==> src/rtl/yl3_scroll_ctrl.sv <==
// Scroll scheduler for the yl3_interface 8-digit driver: keeps a message buffer,
// steps a wrap/bounce scroll position on a tick and hands out 8-character frames.
module yl3_scroll_ctrl #(
    parameter int MSG_MAX  = 16,
    parameter int TICK_DIV = 125000
) (
    input  logic                         clk,
    input  logic                         rst,
    input  logic                         wr_en,
    input  logic [$clog2(MSG_MAX)-1:0]   wr_addr,
    input  logic [7:0]                   wr_char,
    input  logic [$clog2(MSG_MAX):0]     msg_len,
    input  logic                         mode,
    input  logic                         enable,
    input  logic                         hold,
    input  logic                         READY,
    output logic [63:0]                  DATA,
    output logic                         LOAD,
    output logic [$clog2(MSG_MAX):0]     pos,
    output logic                         busy
);
    localparam int AW = $clog2(MSG_MAX);
    localparam int LW = AW + 1;
    localparam int CW = $clog2(TICK_DIV);
    localparam logic [7:0]  SPACE  = 8'h20;
    localparam logic [63:0] BLANK  = 64'h2020202020202020;

    typedef enum logic [1:0] {S_IDLE = 2'd0, S_BUILD = 2'd1, S_WAIT = 2'd2} state_t;

    logic [7:0]    buf_r [MSG_MAX];
    state_t        state_r;
    logic [2:0]    bidx_r;
    logic [LW-1:0] rd_idx_r;
    logic [63:0]   shadow_r;
    logic [63:0]   data_r;
    logic          load_r;
    logic [LW-1:0] pos_r;
    logic          dir_r;
    logic          busy_r;
    logic [CW-1:0] cnt_r;
    logic          step_pend_r;
    logic          imm_r;
    logic [LW-1:0] len_q_r;
    logic          mode_q_r;
    logic          en_q_r;

    logic          cfg_change_s;
    logic          run_s;
    logic          tick_wrap_s;
    logic          bounce_s;
    logic [LW-1:0] range_s;
    logic [LW-1:0] next_pos_s;
    logic          next_dir_s;
    logic [LW-1:0] rd_next_s;
    logic [LW-1:0] i_s;
    logic [LW-1:0] off_s;
    logic [7:0]    char_s;

    assign DATA = data_r;
    assign LOAD = load_r;
    assign pos  = pos_r;
    assign busy = busy_r;

    assign cfg_change_s = (msg_len != len_q_r) || (mode != mode_q_r) || (enable && !en_q_r);
    assign run_s        = enable && !hold;
    assign tick_wrap_s  = run_s && (cnt_r == CW'(TICK_DIV - 1));
    assign bounce_s     = mode_q_r && (len_q_r <= LW'(8));
    assign range_s      = LW'(8) - len_q_r;
    assign rd_next_s    = (rd_idx_r + LW'(1) == len_q_r) ? LW'(0) : rd_idx_r + LW'(1);
    assign i_s          = LW'(bidx_r);
    assign off_s        = i_s - pos_r;

    // Next scroll position and direction for one step under the active config
    always_comb begin
        next_pos_s = pos_r;
        next_dir_s = dir_r;
        if (len_q_r == LW'(0)) begin
            next_pos_s = LW'(0);
        end else if (bounce_s) begin
            if (range_s == LW'(0)) begin
                next_pos_s = LW'(0);
            end else if (!dir_r) begin
                if (pos_r >= range_s) begin
                    next_dir_s = 1'b1;
                    next_pos_s = range_s - LW'(1);
                end else begin
                    next_pos_s = pos_r + LW'(1);
                end
            end else begin
                if (pos_r == LW'(0)) begin
                    next_dir_s = 1'b0;
                    next_pos_s = LW'(1);
                end else begin
                    next_pos_s = pos_r - LW'(1);
                end
            end
        end else begin
            next_pos_s = (pos_r + LW'(1) == len_q_r) ? LW'(0) : pos_r + LW'(1);
        end
    end

    // Character for window slot bidx_r; wrap mode walks rd_idx_r modulo the length
    always_comb begin
        char_s = SPACE;
        if (len_q_r == LW'(0)) begin
            char_s = SPACE;
        end else if (bounce_s) begin
            if ((i_s >= pos_r) && (i_s < pos_r + len_q_r)) begin
                char_s = buf_r[off_s[AW-1:0]];
            end else begin
                char_s = SPACE;
            end
        end else begin
            char_s = buf_r[rd_idx_r[AW-1:0]];
        end
    end

    // Message buffer, writable at any time
    always_ff @(posedge clk) begin
        if (rst) begin
            for (int k = 0; k < MSG_MAX; k++) begin
                buf_r[k] <= SPACE;
            end
        end else if (wr_en) begin
            buf_r[wr_addr] <= wr_char;
        end
    end

    // Tick counter, config tracking and frame FSM
    always_ff @(posedge clk) begin
        if (rst) begin
            state_r     <= S_IDLE;
            bidx_r      <= 3'd0;
            rd_idx_r    <= LW'(0);
            shadow_r    <= BLANK;
            data_r      <= BLANK;
            load_r      <= 1'b0;
            pos_r       <= LW'(0);
            dir_r       <= 1'b0;
            busy_r      <= 1'b0;
            cnt_r       <= CW'(0);
            step_pend_r <= 1'b0;
            imm_r       <= 1'b0;
            len_q_r     <= LW'(0);
            mode_q_r    <= 1'b0;
            en_q_r      <= 1'b0;
        end else begin
            load_r   <= 1'b0;
            len_q_r  <= msg_len;
            mode_q_r <= mode;
            en_q_r   <= enable;
            // A config change restarts the scroll and swallows any coincident tick
            if (cfg_change_s) begin
                cnt_r       <= CW'(0);
                step_pend_r <= 1'b0;
                pos_r       <= LW'(0);
                dir_r       <= 1'b0;
            end else if (run_s) begin
                cnt_r <= tick_wrap_s ? CW'(0) : cnt_r + CW'(1);
                if (tick_wrap_s) begin
                    step_pend_r <= 1'b1;
                end
            end
            case (state_r)
                S_IDLE: begin
                    if (cfg_change_s && enable) begin
                        state_r  <= S_BUILD;
                        busy_r   <= 1'b1;
                        bidx_r   <= 3'd0;
                        rd_idx_r <= LW'(0);
                        imm_r    <= 1'b0;
                    end else if (cfg_change_s) begin
                        imm_r <= 1'b1;
                    end else if (!enable) begin
                        state_r <= S_IDLE;
                    end else if (imm_r) begin
                        state_r  <= S_BUILD;
                        busy_r   <= 1'b1;
                        bidx_r   <= 3'd0;
                        rd_idx_r <= pos_r;
                        imm_r    <= 1'b0;
                    end else if (step_pend_r && !hold) begin
                        state_r     <= S_BUILD;
                        busy_r      <= 1'b1;
                        bidx_r      <= 3'd0;
                        pos_r       <= next_pos_s;
                        dir_r       <= next_dir_s;
                        rd_idx_r    <= next_pos_s;
                        step_pend_r <= tick_wrap_s;
                    end
                end
                S_BUILD: begin
                    shadow_r[{~bidx_r, 3'b000} +: 8] <= char_s;
                    rd_idx_r <= rd_next_s;
                    bidx_r   <= bidx_r + 3'd1;
                    if (bidx_r == 3'd7) begin
                        state_r <= S_WAIT;
                    end
                    if (cfg_change_s) begin
                        imm_r <= 1'b1;
                    end
                end
                S_WAIT: begin
                    if (cfg_change_s) begin
                        imm_r <= 1'b1;
                    end
                    if (READY) begin
                        data_r  <= shadow_r;
                        load_r  <= 1'b1;
                        busy_r  <= 1'b0;
                        state_r <= S_IDLE;
                    end
                end
                default: begin
                    state_r <= S_IDLE;
                    busy_r  <= 1'b0;
                end
            endcase
        end
    end
endmodule

==> config.mk <==
export PLATFORM = asap7
export DESIGN_NAME = yl3_scroll_ctrl
export DESIGN_NICKNAME = d
export VERILOG_FILES = /design/src/rtl/yl3_scroll_ctrl.sv
export SDC_FILE = /design/constraint.sdc
export NUM_CORES = 1
export LEC_CHECK = 0
export BUFFER_PORTS_ARGS = -buffer_cell BUFx2_ASAP7_75t_R
export CAP_MARGIN = 20
export CORE_MARGIN = 0.5
export CORE_UTILIZATION = 55
export CORNER = BC
export CTS_CLUSTER_SIZE = 12
export DETAILED_ROUTE_END_ITERATION = 8
export MAX_ROUTING_LAYER = M5
export PLACE_DENSITY = 0.75
export SYNTH_ARGS = -nofsm -noshare
export SYNTH_HDL_FRONTEND = slang
export SYNTH_SLANG_ARGS = --single-unit
==> constraint.sdc <==
# times in ps, capacitances in fF
create_clock -name clk -period 560 [get_ports clk]
set_input_delay 28 -clock clk [delete_from_list [all_inputs] [get_ports clk]]
set_output_delay 28 -clock clk [all_outputs]
set_load 5 [all_outputs]
==> asap7_excerpts/config.mk <==
# Excerpt of asap7/config.mk
# A value set with ?= is a default, which the design's own settings replace.
export DONT_USE_CELLS          = *x1p*_ASAP7* *xp*_ASAP7*
export DONT_USE_CELLS          += SDF* ICG*
export PLACE_DENSITY ?= 0.60
export MIN_ROUTING_LAYER       ?= M2
export MIN_CLK_ROUTING_LAYER   ?= M4
export MAX_ROUTING_LAYER       ?= M7
==> asap7_excerpts/tech.lef <==
# Excerpt of asap7/lef/asap7_tech_1x_201209.lef
LAYER M2
  TYPE ROUTING ;
  DIRECTION HORIZONTAL ;
  WIDTH 0.018 ;
  PITCH 0.045 0.036 ;
END M2
LAYER M3
  TYPE ROUTING ;
  DIRECTION VERTICAL ;
  PITCH 0.036 ;
  WIDTH 0.018 ;
END M3
LAYER M4
  TYPE ROUTING ;
  DIRECTION HORIZONTAL ;
  PITCH 0.048 ;
  WIDTH 0.024 ;
END M4
LAYER M5
  TYPE ROUTING ;
  DIRECTION VERTICAL ;
  PITCH 0.048 ;
  WIDTH 0.024 ;
END M5
LAYER M6
  TYPE ROUTING ;
  DIRECTION HORIZONTAL ;
  PITCH 0.064 ;
  WIDTH 0.032 ;
END M6
LAYER M7
  TYPE ROUTING ;
  DIRECTION VERTICAL ;
  PITCH 0.064 ;
  WIDTH 0.032 ;
  TYPE ROUTING ;
  DIRECTION VERTICAL ;
END M7
# Excerpt of asap7/lef/asap7sc7p5t_28_R_1x_220121a.lef
SITE asap7sc7p5t
  CLASS CORE ;
  SIZE 0.054 BY 0.270 ;
END asap7sc7p5t
==> asap7_excerpts/setRC.tcl <==
# Excerpt of asap7/setRC.tcl
# kohm/um and fF/um, for estimates until the routed wires are extracted.
set_layer_rc -layer M2 -resistance 4.62311E-02 -capacitance 1.84542E-01
set_layer_rc -layer M3 -resistance 3.63251E-02 -capacitance 1.53955E-01
set_layer_rc -layer M4 -resistance 2.03083E-02 -capacitance 1.89434E-01
set_layer_rc -layer M5 -resistance 1.93005E-02 -capacitance 1.71593E-01
set_layer_rc -layer M6 -resistance 1.18619E-02 -capacitance 1.76146E-01
set_layer_rc -layer M7 -resistance 1.25311E-02 -capacitance 1.47030E-01
set_wire_rc -signal -resistance 3.23151E-02 -capacitance 1.73323E-01
set_wire_rc -clock -resistance 5.13971E-02 -capacitance 1.44549E-01
==> asap7_excerpts/cells.lib <==
/* An excerpt, not the whole library; the values are those that the flow read. It holds, for a
   selection of cell families, the type with the most instances after synthesis of the first run.
   Some cells of the worst setup path after synthesis of the first run are included. Some of that
   path's arcs have their delay table, in full. The other tables are samples, cut to their first
   index points. Units and nominal conditions, the same in each file, are given once. Other cells,
   attributes and tables are omitted. */
/* asap7/lib/NLDM/asap7sc7p5t_AO_RVT_FF_nldm_211120.lib.gz */
library (asap7sc7p5t_AO_RVT_FF_nldm_211120) {
  delay_model : table_lookup;
  capacitive_load_unit (1,ff);
  leakage_power_unit : "1pW";
  time_unit : "1ps";
  voltage_unit : "1V";
  input_threshold_pct_fall : 50;
  input_threshold_pct_rise : 50;
  nom_temperature : 0;
  nom_voltage : 0.77;
  output_threshold_pct_fall : 50;
  output_threshold_pct_rise : 50;
  slew_lower_threshold_pct_fall : 10;
  slew_lower_threshold_pct_rise : 10;
  slew_upper_threshold_pct_fall : 90;
  slew_upper_threshold_pct_rise : 90;
  operating_conditions (PVT_0P77V_0C) {
    process : 1;
    temperature : 0;
    voltage : 0.77;
  }
  cell (AO21x1_ASAP7_75t_R) {
    area : 0.08748;
    leakage_power () {
      value : 82.0151;
    }
    pin (Y) {
      direction : output;
      function : "(A1 * A2) + (B)";
      max_capacitance : 46.08;
    }
    pin (A1) {
      direction : input;
      capacitance : 0.620008;
    }
    pin (A2) {
      direction : input;
      capacitance : 0.634173;
    }
    pin (B) {
      direction : input;
      capacitance : 0.634463;
    }
  }
}
/* asap7/lib/NLDM/asap7sc7p5t_INVBUF_RVT_FF_nldm_220122.lib.gz */
library (asap7sc7p5t_INVBUF_RVT_FF_nldm_211120) {
  cell (INVx1_ASAP7_75t_R) {
    area : 0.04374;
    leakage_power () {
      value : 32.6162;
    }
    pin (Y) {
      direction : output;
      function : "!A";
      max_capacitance : 46.08;
    }
    pin (A) {
      direction : input;
      capacitance : 0.683716;
    }
  }
}
/* asap7/lib/NLDM/asap7sc7p5t_OA_RVT_FF_nldm_211120.lib.gz */
library (asap7sc7p5t_OA_RVT_FF_nldm_211120) {
  lu_table_template (delay_template_7x7_x1) {
    variable_1 : input_net_transition;
    variable_2 : total_output_net_capacitance;
  }
  cell (OA211x2_ASAP7_75t_R) {
    area : 0.11664;
    leakage_power () {
      value : 109.87;
    }
    pin (Y) {
      direction : output;
      function : "(A1 * B * C) + (A2 * B * C)";
      max_capacitance : 92.16;
    }
    pin (A1) {
      direction : input;
      capacitance : 0.541166;
    }
    pin (A2) {
      direction : input;
      capacitance : 0.570419;
    }
    pin (B) {
      direction : input;
      capacitance : 0.437017;
    }
    pin (C) {
      direction : input;
      capacitance : 0.447261;
    }
  }
  cell (OAI21x1_ASAP7_75t_R) {
    area : 0.11664;
    pin (Y) {
      direction : output;
      function : "(!A1 * !A2) + (!B)";
      max_capacitance : 46.08;
      timing () {
        related_pin : "A2";
        timing_sense : negative_unate;
        timing_type : combinational;
        cell_rise (delay_template_7x7_x1) {
          index_1 ("5, 10, 20, 40, 80, 160, 320");
          index_2 ("0.72, 1.44, 2.88, 5.76, 11.52, 23.04, 46.08");
          values ( \
            "7.62249, 9.5004, 13.1941, 20.5259, 35.1274, 64.3086, 122.646", \
            "8.79694, 10.7015, 14.4116, 21.754, 36.3768, 65.5727, 123.861", \
            "10.6223, 12.7978, 16.8088, 24.1873, 38.8103, 68.0325, 126.366", \
            "13.2696, 15.9262, 20.5735, 28.794, 43.4584, 72.717, 131.206", \
            "17.2274, 20.5181, 26.2519, 36.0986, 52.9224, 82.4706, 140.835", \
            "23.354, 27.4966, 34.5892, 46.7621, 66.4664, 100.974, 160.968", \
            "32.9131, 38.2257, 47.4283, 62.7154, 87.3468, 128.026, 197.173" \
          );
        }
      }
    }
    pin (A1) {
      direction : input;
      capacitance : 1.23921;
    }
    pin (A2) {
      direction : input;
      capacitance : 1.07892;
    }
    pin (B) {
      direction : input;
      capacitance : 1.37889;
    }
  }
}
/* asap7/lib/NLDM/asap7sc7p5t_SIMPLE_RVT_FF_nldm_211120.lib.gz */
library (asap7sc7p5t_SIMPLE_RVT_FF_nldm_250407) {
  lu_table_template (delay_template_7x7) {
    variable_1 : input_net_transition;
    variable_2 : total_output_net_capacitance;
  }
  cell (NAND2x1_ASAP7_75t_R) {
    area : 0.08748;
    cell_leakage_power : 73.0228;
    leakage_power () {
      value : 73.0228;
    }
    pin (Y) {
      direction : output;
      function : "(!A) + (!B)";
      max_capacitance : 46.08;
    }
    pin (A) {
      direction : input;
      capacitance : 1.07898;
    }
    pin (B) {
      direction : input;
      capacitance : 1.08055;
    }
  }
  cell (OR3x1_ASAP7_75t_R) {
    area : 0.08748;
    pin (Y) {
      direction : output;
      function : "(A) + (B) + (C)";
      max_capacitance : 46.08;
      timing () {
        related_pin : "B";
        timing_sense : positive_unate;
        timing_type : combinational;
        cell_fall (delay_template_7x7) {
          index_1 ("5, 10, 20, 40, 80, 160, 320");
          index_2 ("0.72, 1.44, 2.88, 5.76, 11.52, 23.04, 46.08");
          values ( \
            "19.2169, 21.7814, 26.0397, 33.4254, 47.1044, 73.8192, 127.044", \
            "20.2748, 22.8326, 27.0857, 34.4821, 48.1633, 74.8882, 128.115", \
            "22.4748, 25.0305, 29.2927, 36.6892, 50.3726, 77.0935, 130.352", \
            "25.9875, 28.6273, 33.0291, 40.5594, 54.3197, 81.0686, 134.302", \
            "31.447, 34.216, 38.7115, 46.3394, 60.2711, 87.1582, 140.417", \
            "40.3625, 43.3191, 47.9924, 55.8124, 69.782, 96.7108, 150.181", \
            "54.7927, 58.0733, 63.2417, 71.4313, 85.6963, 112.686, 165.906" \
          );
        }
      }
    }
    pin (A) {
      direction : input;
      capacitance : 0.653695;
    }
    pin (B) {
      direction : input;
      capacitance : 0.613187;
    }
    pin (C) {
      direction : input;
      capacitance : 0.646268;
    }
  }
}
/* asap7/lib/NLDM/asap7sc7p5t_SEQ_RVT_FF_nldm_220123.lib */
library (asap7sc7p5t_SEQ_RVT_FF_nldm_220123) {
  power_lut_template (passive_power_template_7x1) {
    variable_1 : input_transition_time;
  }
  cell (DFFHQNx1_ASAP7_75t_R) {
    area : 0.2916;
    leakage_power () {
      value : 150.698;
    }
    pin (QN) {
      direction : output;
      function : "IQN";
      max_capacitance : 46.08;
    }
    pin (CLK) {
      direction : input;
      capacitance : 0.52201;
      internal_power () {
        when : "(!D * !QN)";
        fall_power (passive_power_template_7x1) {
          index_1 ("5, 10");
          values ( \
            "0.729938, 0.724046" \
          );
        }
      }
    }
    pin (D) {
      direction : input;
      capacitance : 0.62135;
    }
    ff (IQN,IQNN) {
      clocked_on : "CLK";
      next_state : "!D";
    }
  }
}
Yosys cells after proc, flatten, opt, wreduce, memory -nomap -nowiden

Memories as Yosys holds them, arrays and structs flattened. A register that Yosys moved wholly into a read port is not among the register bits.
Cells that the tools add are included.

ROM bits: 0
Latch bits: 0
Memories: 1
Register bits: 172
Input port bits: 24
RAM bits: 128
Output and inout bits: 71
Word-level logic and storage cells: 166

Order comparisons: 4
Divide/modulo/power cells: 0
Multipliers: 0
Reduce and logical (&&, ||, !) cells: 27
Bitwise gates (word level): 3
Add/sub/neg operators: 10
Shift-type cells: 2
Mux-type cells: 85
Eq/ne operators: 19

Memories:

| memory | words | width | rd ports | clocked after Yosys merged registers in | wr ports | line | RTL |
|---|---|---|---|---|---|---|---|
| buf_r  | 16    | 8     | 2        | 1                                       | 16       | 30   | `logic [7:0] buf_r [MSG_MAX];` |

Operators with widths:

| cell                                                                   | number |
|---|---|
| 5-bit 2-to-1 mux                                                       | 20 |
| 64-bit bitwise mux                                                     | 1 |
| 8-bit by 8-bit variable shift with 64-bit output, first input constant | 1 |
| 8-bit by 8-bit indexed part select with 64-bit output                  | 1 |
| 1-bit 2-to-1 mux                                                       | 39 |
| 8-bit 2-to-1 mux                                                       | 4 |
| 7-bit != test, second input constant                                   | 3 |
| 17-bit by 1-bit adder with 17-bit output, second input constant        | 1 |
| 17-bit == test, second input constant                                  | 1 |
| 17-bit 2-to-1 mux                                                      | 1 |
| 5-bit zero test                                                        | 3 |
| 3-bit 2-to-1 mux                                                       | 5 |
| 2-bit 2-to-1 mux                                                       | 7 |
| 4-bit 2-to-1 mux                                                       | 3 |
| 5-bit by 1-bit adder with 5-bit output, second input constant          | 2 |
| 5-bit == test                                                          | 2 |
| 5-bit case mux with 2 select lines                                     | 1 |
| 5-bit by 1-bit subtractor with 5-bit output, second input constant     | 2 |
| 4-bit != test, second input constant                                   | 2 |
| 6-bit negator with 8-bit output                                        | 1 |
| 4-bit AND reduction                                                    | 2 |
| 8-bit OR reduction                                                     | 1 |
| 1-bit logical AND                                                      | 7 |
| 3-bit != test, second input constant                                   | 2 |
| other kinds (30)                                                       | 38 |

Longest topological paths before layout

Gate-level depths: netlist of the first run.

Depth after elaboration: 15
Gate-level depth with buffers: 14
Mapped depth without buffers: 11

Worst setup path after synthesis of the first run

OpenSTA, ideal clock, no wires.

Path kind: reg-to-reg
Start: reg pos_r[0] (netlist: pos[0])
End: reg shadow_r[17]
Setup slack: 146.5 ps
Buffers on the path: 2
Data arrival time: 400.8 ps
Stages on the path, launching flop included: 14
Setup time: 12.8 ps
Path through: DFFHQNx1 -> BUFx2 -> INVx1 -> NAND2x1 -> FAx1 -> FAx1 -> INVx1 -> BUFx2 -> OA211x2 -> OR3x1 -> OA211x2 -> OA21x2 -> OAI21x1 -> OAI22x1

Cells in the longest elaborated chain, start to end: 8
Elaborated cells between the ends (all ways): 11
Those cells by class: add/sub (2); order compare (2); shift (1); mux (4); reduce/logical (1); memory (1)

Ends and longest elaborated chain:

| item                                                      | line | RTL |
|---|---|---|
| start: declaration                                        | 37   | `logic [LW-1:0] pos_r;` |
| start signal: assignment                                  | 186  | `pos_r <= next_pos_s;` |
| 5-bit adder                                               | 108  | `if ((i_s >= pos_r) && (i_s < pos_r + len_q_r)) begin` |
| 3-bit by 5-bit < comparator with 1-bit output             | 108  |  |
| 1-bit logical AND                                         | 108  |  |
| 8-bit 2-to-1 mux (*)                                      | 108  |  |
| 8-bit 2-to-1 mux (*)                                      | 107  | `end else if (bounce_s) begin` |
| 8-bit 2-to-1 mux (*)                                      | 105  | `if (len_q_r == LW'(0)) begin` |
| 8-bit by 8-bit indexed part select with 64-bit output (*) | 193  | `shadow_r[{~bidx_r, 3'b000} +: 8] <= char_s;` |
| 64-bit bitwise mux (*)                                    | 193  |  |
| end signal: indexed assignment                            | 193  |  |
| end: declaration                                          | 34   | `logic [63:0] shadow_r;` |

Every way passes the cells marked *; elsewhere a longest branch is shown, timed or not.
A chain may end at the register's enable or synchronous reset.

Worst setup path in the final report of the first run

Start: reg pos_r[0] (netlist: pos[0])
End: reg shadow_r[38]

Same word-level chain as after synthesis.

Use of the excerpt's cells after synthesis of the first run

Instances and area:

| cell                          | number | area of all instances (um2) |
|---|---|---|
| DFFHQNx1                      | 304    | 88.646 |
| NAND2x1                       | 227    | 19.858 |
| INVx1                         | 220    | 9.623 |
| OA211x2                       | 191    | 22.278 |
| AO21x1                        | 132    | 11.547 |
| OR3x1                         | 88     | 7.698 |
| OAI21x1                       | 55     | 6.415 |
| types not in the excerpt (31) | 600    | 61.630 |
| total                         | 1817   | 227.696 |

Worst setup path after synthesis of the first run, arc by arc

OpenSTA, ideal clock, no wires.

Path kind: reg-to-reg
Launch clock arrival: 0.0 ps

Arcs:

| cell     | timing arc | transitions  | input transition (ps) | output load (fF) | arc delay (ps) | arrival at the output (ps) |
|---|---|---|---|---|---|---|
| DFFHQNx1 | CLK -> QN  | rise -> rise | 0.0                   | 3.23             | 42.1           | 42.1 |
| BUFx2    | A -> Y     | rise -> rise | 27.8                  | 7.18             | 26.9           | 69.0 |
| INVx1    | A -> Y     | rise -> fall | 24.5                  | 8.59             | 29.1           | 98.1 |
| NAND2x1  | A -> Y     | fall -> rise | 45.1                  | 1.65             | 21.3           | 119.4 |
| FAx1     | CI -> CON  | rise -> fall | 23.5                  | 1.65             | 20.3           | 139.7 |
| FAx1     | CI -> SN   | fall -> rise | 29.1                  | 4.07             | 73.1           | 212.8 |
| INVx1    | A -> Y     | rise -> fall | 85.0                  | 3.35             | 26.4           | 239.2 |
| BUFx2    | A -> Y     | fall -> fall | 33.9                  | 4.39             | 25.8           | 265.0 |
| OA211x2  | C -> Y     | fall -> fall | 14.8                  | 0.61             | 28.6           | 293.5 |
| OR3x1    | B -> Y     | fall -> fall | 9.2                   | 0.43             | 19.1           | 312.6 |
| OA211x2  | B -> Y     | fall -> fall | 7.2                   | 0.62             | 24.6           | 337.2 |
| OA21x2   | A1 -> Y    | fall -> fall | 9.2                   | 1.08             | 17.3           | 354.5 |
| OAI21x1  | A2 -> Y    | fall -> rise | 7.2                   | 9.59             | 30.8           | 385.3 |
| OAI22x1  | A1 -> Y    | rise -> fall | 60.2                  | 0.62             | 15.5           | 400.8 |

Data arrival time: 400.8 ps
Data required time: 547.2 ps
Setup slack: 146.5 ps

==> results.sh, run 1 <==
export IMPL_post_drt_wl_per_cell_um=2.49
export IMPL_synth_yosys_seq_area_share_pct=38.9
export IMPL_synth_xor_area_share_pct=2.04
export IMPL_dpl_worst_slack_ps=99.7
export IMPL_clock_latency_ps=76
export IMPL_syn_inst=1817
export IMPL_chipHeight_um=21.3
export IMPL_finalMaxSlewViolations=10
export IMPL_ioPinCount=95
export IMPL_ys_async_sr_fraction_pct=0
export IMPL_required_ps=627
export IMPL_synth_flop_cell="DFFHQNx1"
export IMPL_synth_area_um2=228
export IMPL_area_delta_synth_final_pct=7.24
export IMPL_arrival_ps=538
export IMPL_finalHoldViolCount=0
export IMPL_n_fill_cell=2136
export IMPL_finalCriticalPeriod_ps=471
export IMPL_synthTopCellsByArea="DFFHQNx1 39%, OA211x2 9.8%, NAND2x1 8.7%"
export IMPL_syn_nets=1845
export IMPL_cts_sinks=304
export IMPL_hpwlAfterDp_mm=3.43
export IMPL_vias_per_cell=8.14
export IMPL_synth_top_area_share_pct=38.9
export IMPL_synth_simple_area_share_pct=21.2
export IMPL_swShare_pct=24.3
export IMPL_yosysUniqueCellTypes=38
export IMPL_status="finished with violations"
export IMPL_initial_core_util_pct=55.4
export IMPL_cpPeakStageDelay_ps=67
export IMPL_dpl_cell_count=1940
export IMPL_drv_cap=0
export IMPL_total_power_uw=1810
export IMPL_wl_mm=5.11
export IMPL_postCtsSetupRepairBufs=0
export IMPL_dr_pass1_iters=6
export IMPL_synth_fa_ha_area_share_pct=0.416
export IMPL_setup_slack_ps=89.1
export IMPL_die_x_um=21.3
export IMPL_clk_path_buf_depth=3
export IMPL_grt_max_degree=122
export IMPL_timing_final_crit_share_pct=84.1
export IMPL_holdCritPathClass="in -> reg"
export IMPL_seq_power_share_pct=47.2
export IMPL_grt_overflow=0
export IMPL_clock_fmax_ghz=2.12
export IMPL_grt_first_pass_wirelength_mm=7.74
export IMPL_clockPowerShare_pct=41.7
export IMPL_gr_usage_all_layers_pct=17.2
export IMPL_synth_top_area_cell="DFFHQNx1"
export IMPL_grt_setup_unrepaired="false"
export IMPL_yosys_top_cells_count="304 x DFFHQNx1, 227 x NAND2x1, 220 x INVx1"
export IMPL_irDropWorstVdd_mv=2.90
export IMPL_avgSynthCellArea_um2=0.125
export IMPL_slew_headroom_pct=-0.254
export IMPL_criticalPathCategory="reg -> reg"
export IMPL_worstMarginPinSlew_ps=321
export IMPL_stdcell_count=2054
export IMPL_drive_gt1_share_pct=33.0
export IMPL_route_detailed_drc=0
export IMPL_path_clk_slew_ps=12
export IMPL_fin_skew_ps=6.14
export IMPL_cp_end_kind="flop"
export IMPL_startpoint_type="flop"
export IMPL_cts_max_level=2
export IMPL_cts_tree="done"
export IMPL_diodes=0
export IMPL_vias=16711
export IMPL_intPower_uw=1370
export IMPL_cts_buffers_inserted=37
export IMPL_crit_path_max_fanout=26
export IMPL_path_buf_inv=3
export IMPL_combinationalPowerShare_pct=11.1
export IMPL_finish_utilization_pct=59.4
export IMPL_slowest_stage="DFFHQNx1"
export IMPL_critical_path_top_delay_family="buffers and inverters"
export IMPL_worstPathCellList="INVx1 -> NAND2x1 -> FAx1 -> FAx1 -> BUFx3 -> INVx1 -> OA211x2 -> OR3x1 -> OA211x2 -> OA21x2 -> NOR2x1 -> OAI22x1"
export IMPL_netSwitchingPower_uw=438
export IMPL_core_rowCount=75
export IMPL_synth_comb_area_leader="compound AO/OA/AOI/OAI gates"
export IMPL_synth_compound_area_share_pct=28.8
export IMPL_fin_nets=1906
export IMPL_die_area_um2=456
export IMPL_grt_pass1_vias=14448
export IMPL_yosysMostFrequentCell="DFFHQNx1"
export IMPL_finalSetupViolCount=0
export IMPL_io_buffers=94
export IMPL_p_leak_uw=0.170
export IMPL_power_density_nw_per_um2=7390
export IMPL_synth_seq_cells=304
export IMPL_yosys_warnings=1
export IMPL_ant_nets=0
export IMPL_core_um2=411
export IMPL_drtIter0Drc=415
export IMPL_place_gp_congestion=0.658
export IMPL_violations="max-slew violations"
export IMPL_cts_root_buf="BUFx4"
export IMPL_setup_tns_ps=0
-- layer usage --
layer | up-vias | track usage (%) | routed length, um
M1 | 6370 | - | -
M2 | 9084 | 31.9 | 1910
M3 | 1134 | 27.0 | 2520
M4 | 123 | 3.04 | 556
M5 | 0 | 2.56 | 129
M6 | 0 | - | 0
M7 | - | - | 0
-- path summary, 6_finish.rpt --
kind	start	endpoint	slack, ps	cells after the start
setup / recovery	pos[0]	shadow_r[38]	89	12
hold / removal	wr_char[5]	buf_r[10][5]	4	3
setup reg to reg	pos[0]	shadow_r[38]	89	12
hold reg to reg	shadow_r[53]	shadow_r[53]	37	1
-- through the flow --
stage | hold slack [ps] | instance area, um2
after floorplan | 31.0 | 228
after global placement | 36.2 | 231
after global routing | 0.0184 | 244
after detailed placement | 36.6 | 231
final | 3.58 | 244
after CTS | 0.102 | 244
-- cell families after synthesis --
kind of cell | after synthesis
xor+xnor | 29
flops | 304
fa+ha+maj | 5
simple gates | 540
buf+inv | 354
compound gates | 585
-- tightest hold or removal path: cells and delay by family --
kind,cells,cell delay (ps)
AOI/OAI and AO/OA,1,23
buffers and inverters,2,38
-- final cells by class --
| cell class | instances | area (um2) | area share [%] |
|---|---|---|---|
| multi-input combinational | 1159 | 120 | 49.0 |
| sequential | 304 | 88.7 | 36.3 |
| timing repair buffer | 155 | 11.6 | 4.77 |
| clock buffer | 63 | 9.94 | 4.07 |
| inverter | 221 | 9.72 | 3.98 |
| tap | 150 | 4.37 | 1.79 |
| clock inverter | 2 | 0.146 | 0.0597 |
-- state kept, by name, indices dropped and copies added (netlist names), 2 cells and up, named ones only --
register and count:
rd_idx_r 5, pos 5, state_r 2, bidx_r 3, len_q_r 5, shadow_r 64
cnt_r 17, buf_r 128, DATA 64
-- power groups by stage --
stage                     clock network (uW)  logic (uW)  registers (uW)
final                                    752         200             853
after global placement                     0         189             878
after CTS                                755         197             853
after floorplan                            0         173             870
after detailed placement                   0         190             878
after global routing                     781         206             853
-- placed cells by master (no fill, tap or decap), types with 25 or more instances in the layout --
cell type and count:
AND2x2 42, AND3x1 93, AO21x1 132, BUFx2 152
BUFx8 32, DFFHQNx1 303, INVx1 219, NAND2x1 227
OA211x2 191, OA21x2 113, OAI21x1 55, OAI22x1 59
OR2x2 25, OR3x1 88
-- what timing repair did --
| item | CTS | global route |
|---|---|---|
| hold endpoints to repair | 141 | 7 |
| gates resized for setup | 0 | 0 |
| hold buffers | 42 | 7 |
No activity file was read; power rests on OpenSTA's default activity.
==> run 2, diff against run 1 <==
--- a/config.mk
+++ b/config.mk
@@ -13,7 +13,7 @@
 export CTS_CLUSTER_SIZE = 12
 export DETAILED_ROUTE_END_ITERATION = 8
 export MAX_ROUTING_LAYER = M5
-export PLACE_DENSITY = 0.75
+export PLACE_DENSITY = 0.78
 export SYNTH_ARGS = -nofsm -noshare
 export SYNTH_HDL_FRONTEND = slang
 export SYNTH_SLANG_ARGS = --single-unit
==> constraint.sdc (replaced) <==
# times in ps, capacitances in fF
create_clock -name clk -period 380 [get_ports clk]
set_input_delay 19 -clock clk [delete_from_list [all_inputs] [get_ports clk]]
set_output_delay 19 -clock clk [all_outputs]
set_load 5 [all_outputs]
==> results.sh, run 2 (same netlist as run 1, synthesis figures left out) <==
export IMPL_rrSetupSlack_ps=15
export IMPL_cp_end_kind="flop"
export IMPL_grt_setup_unrepaired="false"
export IMPL_setup_tns_ps=0
export IMPL_finalMaxSlewViolations=0
export IMPL_grt_pass1_vias=14869
export IMPL_chipHeight_um=21.3
export IMPL_cts_max_level=2
export IMPL_holdCritPathClass="in -> reg"
export IMPL_cts_tree="done"
export IMPL_ant_nets=0
export IMPL_vias_per_cell=8.13
export IMPL_timing_final_crit_share_pct=96.1
export IMPL_post_drt_wl_per_cell_um=2.41
export IMPL_clock_fmax_ghz=2.74
export IMPL_finalSetupViolCount=0
export IMPL_cts_sinks=304
export IMPL_wl_mm=5.00
export IMPL_route_detailed_drc=0
export IMPL_total_power_uw=2570
export IMPL_ioPinCount=95
export IMPL_cts_root_buf="BUFx4"
export IMPL_core_rowCount=75
export IMPL_dr_pass1_iters=4
export IMPL_path_clk_slew_ps=12
export IMPL_die_area_um2=456
export IMPL_wl_m4_um=515
export IMPL_drt_m2_wl_mm=1.85
export IMPL_fin_area_um2=245
export IMPL_dpl_cell_count=1955
export IMPL_criticalPathCategory="reg -> reg"
export IMPL_cts_buffers_inserted=36
export IMPL_cpPeakStageDelay_ps=61
export IMPL_finalCriticalPeriod_ps=365
export IMPL_initial_core_util_pct=55.4
export IMPL_path_buf_inv=2
export IMPL_diodes=0
export IMPL_drive_gt1_share_pct=33.8
export IMPL_drtIter0Drc=468
export IMPL_irDropWorstVdd_mv=4.26
export IMPL_stdcell_count=2072
export IMPL_arrival_ps=433
export IMPL_clock_latency_ps=74
export IMPL_postCtsSetupRepairBufs=0
export IMPL_die_x_um=21.3
export IMPL_largest_reg_flops=128
export IMPL_worstPathCellList="INVx6 -> NAND2x2 -> FAx1 -> FAx1 -> BUFx3 -> OA211x2 -> OR3x1 -> OA211x2 -> OA21x2 -> NOR2x1 -> OAI22x1"
export IMPL_gr_usage_all_layers_pct=17.0
export IMPL_place_gp_congestion=0.657
export IMPL_layout_common_cells="303 x DFFHQNx1, 226 x NAND2x1, 217 x INVx1"
export IMPL_slew_headroom_pct=47.6
export IMPL_fin_nets=1925
export IMPL_clk_path_buf_depth=3
export IMPL_placed_area_um2=232
export IMPL_mostFrequentLayoutCell="DFFHQNx1"
export IMPL_startpoint_type="flop"
export IMPL_critical_path_top_delay_family="compound AO/OA/AOI/OAI gates"
export IMPL_crit_path_max_fanout=25
export IMPL_hpwlAfterDp_mm=3.46
export IMPL_grt_max_degree=105
export IMPL_core_um2=411
export IMPL_highest_layer="M5"
export IMPL_drv_cap=0
export IMPL_power_density_nw_per_um2=10500
export IMPL_worstMarginPinSlew_ps=168
export IMPL_vias=16844
export IMPL_p_leak_uw=0.172
export IMPL_route_m3_wl_mm=2.52
export IMPL_regMostFlops="buf_r"
export IMPL_grt_first_pass_wirelength_mm=7.76
export IMPL_finalHoldViolCount=0
export IMPL_grt_overflow=0
export IMPL_io_buffers=94
export IMPL_fin_skew_ps=4.91
export IMPL_status="finished, final reports clean"
export IMPL_dpl_worst_slack_ps=8.41
export IMPL_setup_slack_ps=15.0
export IMPL_required_ps=448
export IMPL_area_delta_synth_final_pct=7.66
export IMPL_slowest_stage="FAx1"
## run 2: changes by cell type in the layout (fill, tap and decap cells not counted), sizes merged
| cell | change |
|---|---|
| INV | +1 |
| BUF | +17 |
## run 2: stage by stage
step	util [%]	hold slack (ps)
after floorplan	-	22.0
after detailed placement	56.5	36.6
after global routing	59.6	0.429
final	59.6	3.09
after CTS	59.6	0.437
after global placement	56.5	36.2
## run 2: tightest hold or removal path, stage by stage
cell	delay, ps
BUFx2	10
BUFx2	12
BUFx2	23
OA21x2	22
## run 2: final cells by class
type	instances	area, um2
inverter	221	9.81
multi-input combinational	1159	120
clock inverter	3	0.262
timing repair buffer	175	13.5
fill	2028	166
tap	150	4.37
sequential	304	88.7
clock buffer	60	8.79
## run 2: repair_timing
item                                    in CTS  in global routing
endpoints found under the hold margin      145                  0
gates resized for setup                      0                  1
endpoints found under the setup margin       0                 30
hold buffers                                54                  0
## run 2: worst paths after layout
kind / cells after the start / endpoint / start
worst max-delay path: 11 / shadow_r[46] / pos[0]
worst min-delay path: 4 / buf_r[13][7] / wr_char[7]
worst max register to register: 11 / shadow_r[46] / pos[0]
worst min register to register: 1 / shadow_r[12] / shadow_r[12]
## run 2: report_power, final
part / total [uW] / internal, uW / switching (uW)
sequential: 1250 / 1230 / 20.1
combinational: 301 / 127 / 173
clock: 1020 / 575 / 443
total: 2570 / 1930 / 636
## run 2: per-layer routing
layer,vias to the layer above,GRT usage (%)
M2,9139,30.8
M5,0,2.35
M7,-,-
M1,6407,-
M6,0,-
M4,120,2.52
M3,1178,27.7
==> run 3, diff against run 2 <==
--- a/config.mk
+++ b/config.mk
@@ -14,6 +14,7 @@
 export DETAILED_ROUTE_END_ITERATION = 8
 export MAX_ROUTING_LAYER = M5
 export PLACE_DENSITY = 0.78
+export REMOVE_ABC_BUFFERS = 1
 export SYNTH_ARGS = -nofsm -noshare
 export SYNTH_HDL_FRONTEND = slang
 export SYNTH_SLANG_ARGS = --single-unit
==> results.sh, run 3 (same netlist as run 1, synthesis figures left out) <==
export IMPL_initial_core_util_pct=55.4
export IMPL_path_clk_slew_ps=13
export IMPL_core_um2=411
export IMPL_finalCriticalPeriod_ps=355
export IMPL_setup_tns_ps=0
export IMPL_slowest_stage="FAx1"
export IMPL_rrSetupSlack_ps=25
export IMPL_total_power_uw=2600
export IMPL_grt_pass1_vias=14736
export IMPL_timing_hold_ws_ps=4.14
export IMPL_holdPathEnd="imm_r"
export IMPL_reg2reg_depth=11
export IMPL_post_drt_wl_per_cell_um=2.45
export IMPL_regToRegStartpoint="pos[0]"
export IMPL_vias_per_cell=8.13
export IMPL_clock_fmax_ghz=2.82
export IMPL_highest_layer="M5"
export IMPL_required_ps=448
export IMPL_finalMaxSlewViolations=0
export IMPL_worstMarginPinSlew_ps=262
export IMPL_fin_nets=1921
export IMPL_regMostFlops="buf_r"
export IMPL_arrival_ps=423
export IMPL_criticalPathCategory="reg -> reg"
export IMPL_dpl_worst_slack_ps=17.7
export IMPL_cts_buffers_inserted=36
export IMPL_grt_setup_unrepaired="false"
export IMPL_wl_mm=5.05
export IMPL_finalHoldViolCount=0
export IMPL_grt_overflow=0
export IMPL_mostFrequentLayoutCell="DFFHQNx1"
export IMPL_drt_m2_wl_mm=1.85
export IMPL_slew_headroom_pct=18.0
export IMPL_ioPinCount=95
export IMPL_timing_final_crit_share_pct=93.4
export IMPL_startpoint_type="flop"
export IMPL_wl_m4_um=521
export IMPL_cts_sinks=304
export IMPL_core_rowCount=75
export IMPL_ant_nets=0
export IMPL_r2r_end="shadow_r[6]"
export IMPL_worstPathCellList="INVx1 -> NAND2x1 -> FAx1 -> FAx1 -> BUFx3 -> OA211x2 -> OR3x1 -> OA211x2 -> OA21x2 -> NOR2x1 -> OAI22x1"
export IMPL_chipHeight_um=21.3
export IMPL_cts_max_level=2
export IMPL_holdCritPathClass="in -> reg"
export IMPL_cts_root_buf="BUFx4"
export IMPL_drtIter0Drc=531
export IMPL_worstHoldStart="enable"
export IMPL_drive_gt1_share_pct=33.4
export IMPL_dr_pass1_iters=4
export IMPL_route_m3_wl_mm=2.57
export IMPL_place_gp_congestion=0.648
export IMPL_cts_tree="done"
export IMPL_postCtsSetupRepairBufs=0
export IMPL_layout_common_cells="303 x DFFHQNx1, 227 x NAND2x1, 218 x INVx1"
export IMPL_finalSetupViolCount=0
export IMPL_area_delta_synth_final_pct=7.53
export IMPL_grt_max_degree=95
export IMPL_status="finished, final reports clean"
export IMPL_setup_slack_ps=25.0
export IMPL_final_seq_area_um2=88.7
export IMPL_hpwlAfterDp_mm=3.48
export IMPL_grt_first_pass_wirelength_mm=7.79
export IMPL_irDropWorstVdd_mv=4.13
export IMPL_io_buffers=94
export IMPL_gr_usage_all_layers_pct=17.1
export IMPL_multi_input_comb_area_um2=120
export IMPL_clk_path_buf_depth=3
export IMPL_diodes=0
export IMPL_largest_reg_flops=128
export IMPL_route_detailed_drc=0
export IMPL_cpPeakStageDelay_ps=57
export IMPL_p_leak_uw=0.172
export IMPL_holdPathStages=4
export IMPL_die_x_um=21.3
export IMPL_clock_latency_ps=76
export IMPL_drv_cap=0
export IMPL_fin_skew_ps=5.42
export IMPL_vias=16777
export IMPL_cp_end_kind="flop"
export IMPL_die_area_um2=456
export IMPL_power_density_nw_per_um2=10600
export IMPL_crit_path_max_fanout=25
export IMPL_n_fill_cell=2126
==> run 3: cell types whose count changed in the layout (fill, tap and decap cells not counted), sizes merged <==
cell  change
BUF       -8
==> run 3: worst max path at each step <==
stage | start | endpoint | slack [ps] | cells after the start
floorplan | pos[0] | shadow_r[15] | -213 | 11
global placement | bidx_r[1] | shadow_r[31] | 25 | 10
detailed placement | bidx_r[1] | shadow_r[14] | 18 | 10
CTS | bidx_r[1] | shadow_r[14] | 21 | 10
global route | pos[0] | shadow_r[44] | 19 | 11
finish | pos[0] | shadow_r[6] | 25 | 11
==> run 3: area by class of cell <==
type,instances,share of cell area [%]
Clock buffer,56,3.65
Clock inverter,3,0.107
Inverter,221,3.98
Multi-Input combinational cell,1159,48.9
Sequential cell,304,36.2
Tap cell,150,1.79
Timing Repair Buffer,171,5.38
==> run 3: where the power goes <==
group	switching [uW]	internal, uW	leakage (uW)	total (uW)
Sequential	20.1	1230	0.0488	1250
Clock	441	602	0.00790	1040
Combinational	174	127	0.115	302
==> run 3: worst max-delay path, delay by kind of cell (launching register included) <==
kind | cells | cell delay, ps
compound gates | 4 | 104
simple gates | 3 | 70
fa+ha+maj | 2 | 76
buf+inv | 2 | 43
flops | 1 | 39
==> run 3: through the flow <==
stage / util, % / instances / cell area [um2]
global placement: 56.4 / 1953 / 232
finish: 59.5 / 2064 / 245
global route: 59.5 / 2064 / 245
detailed placement: 56.4 / 1953 / 232
floorplan: - / 1684 / 218
CTS: 59.5 / 2064 / 245
==> run 3: repair_timing <==
action / 4_1_cts / 5_1_grt
hold buffers: 52 / 0
hold endpoints to repair: 147 / 0
endpoints found under the setup margin: 0 / 1
resized for setup: 0 / 1
==> run 3: per-layer routing <==
layer / global-route usage [%] / up-vias
M3: 27.9 / 1138
M1: - / 6395
M4: 2.24 / 118
M2: 31.2 / 9126
M6: - / 0
M7: - / -
M5: 2.45 / 0
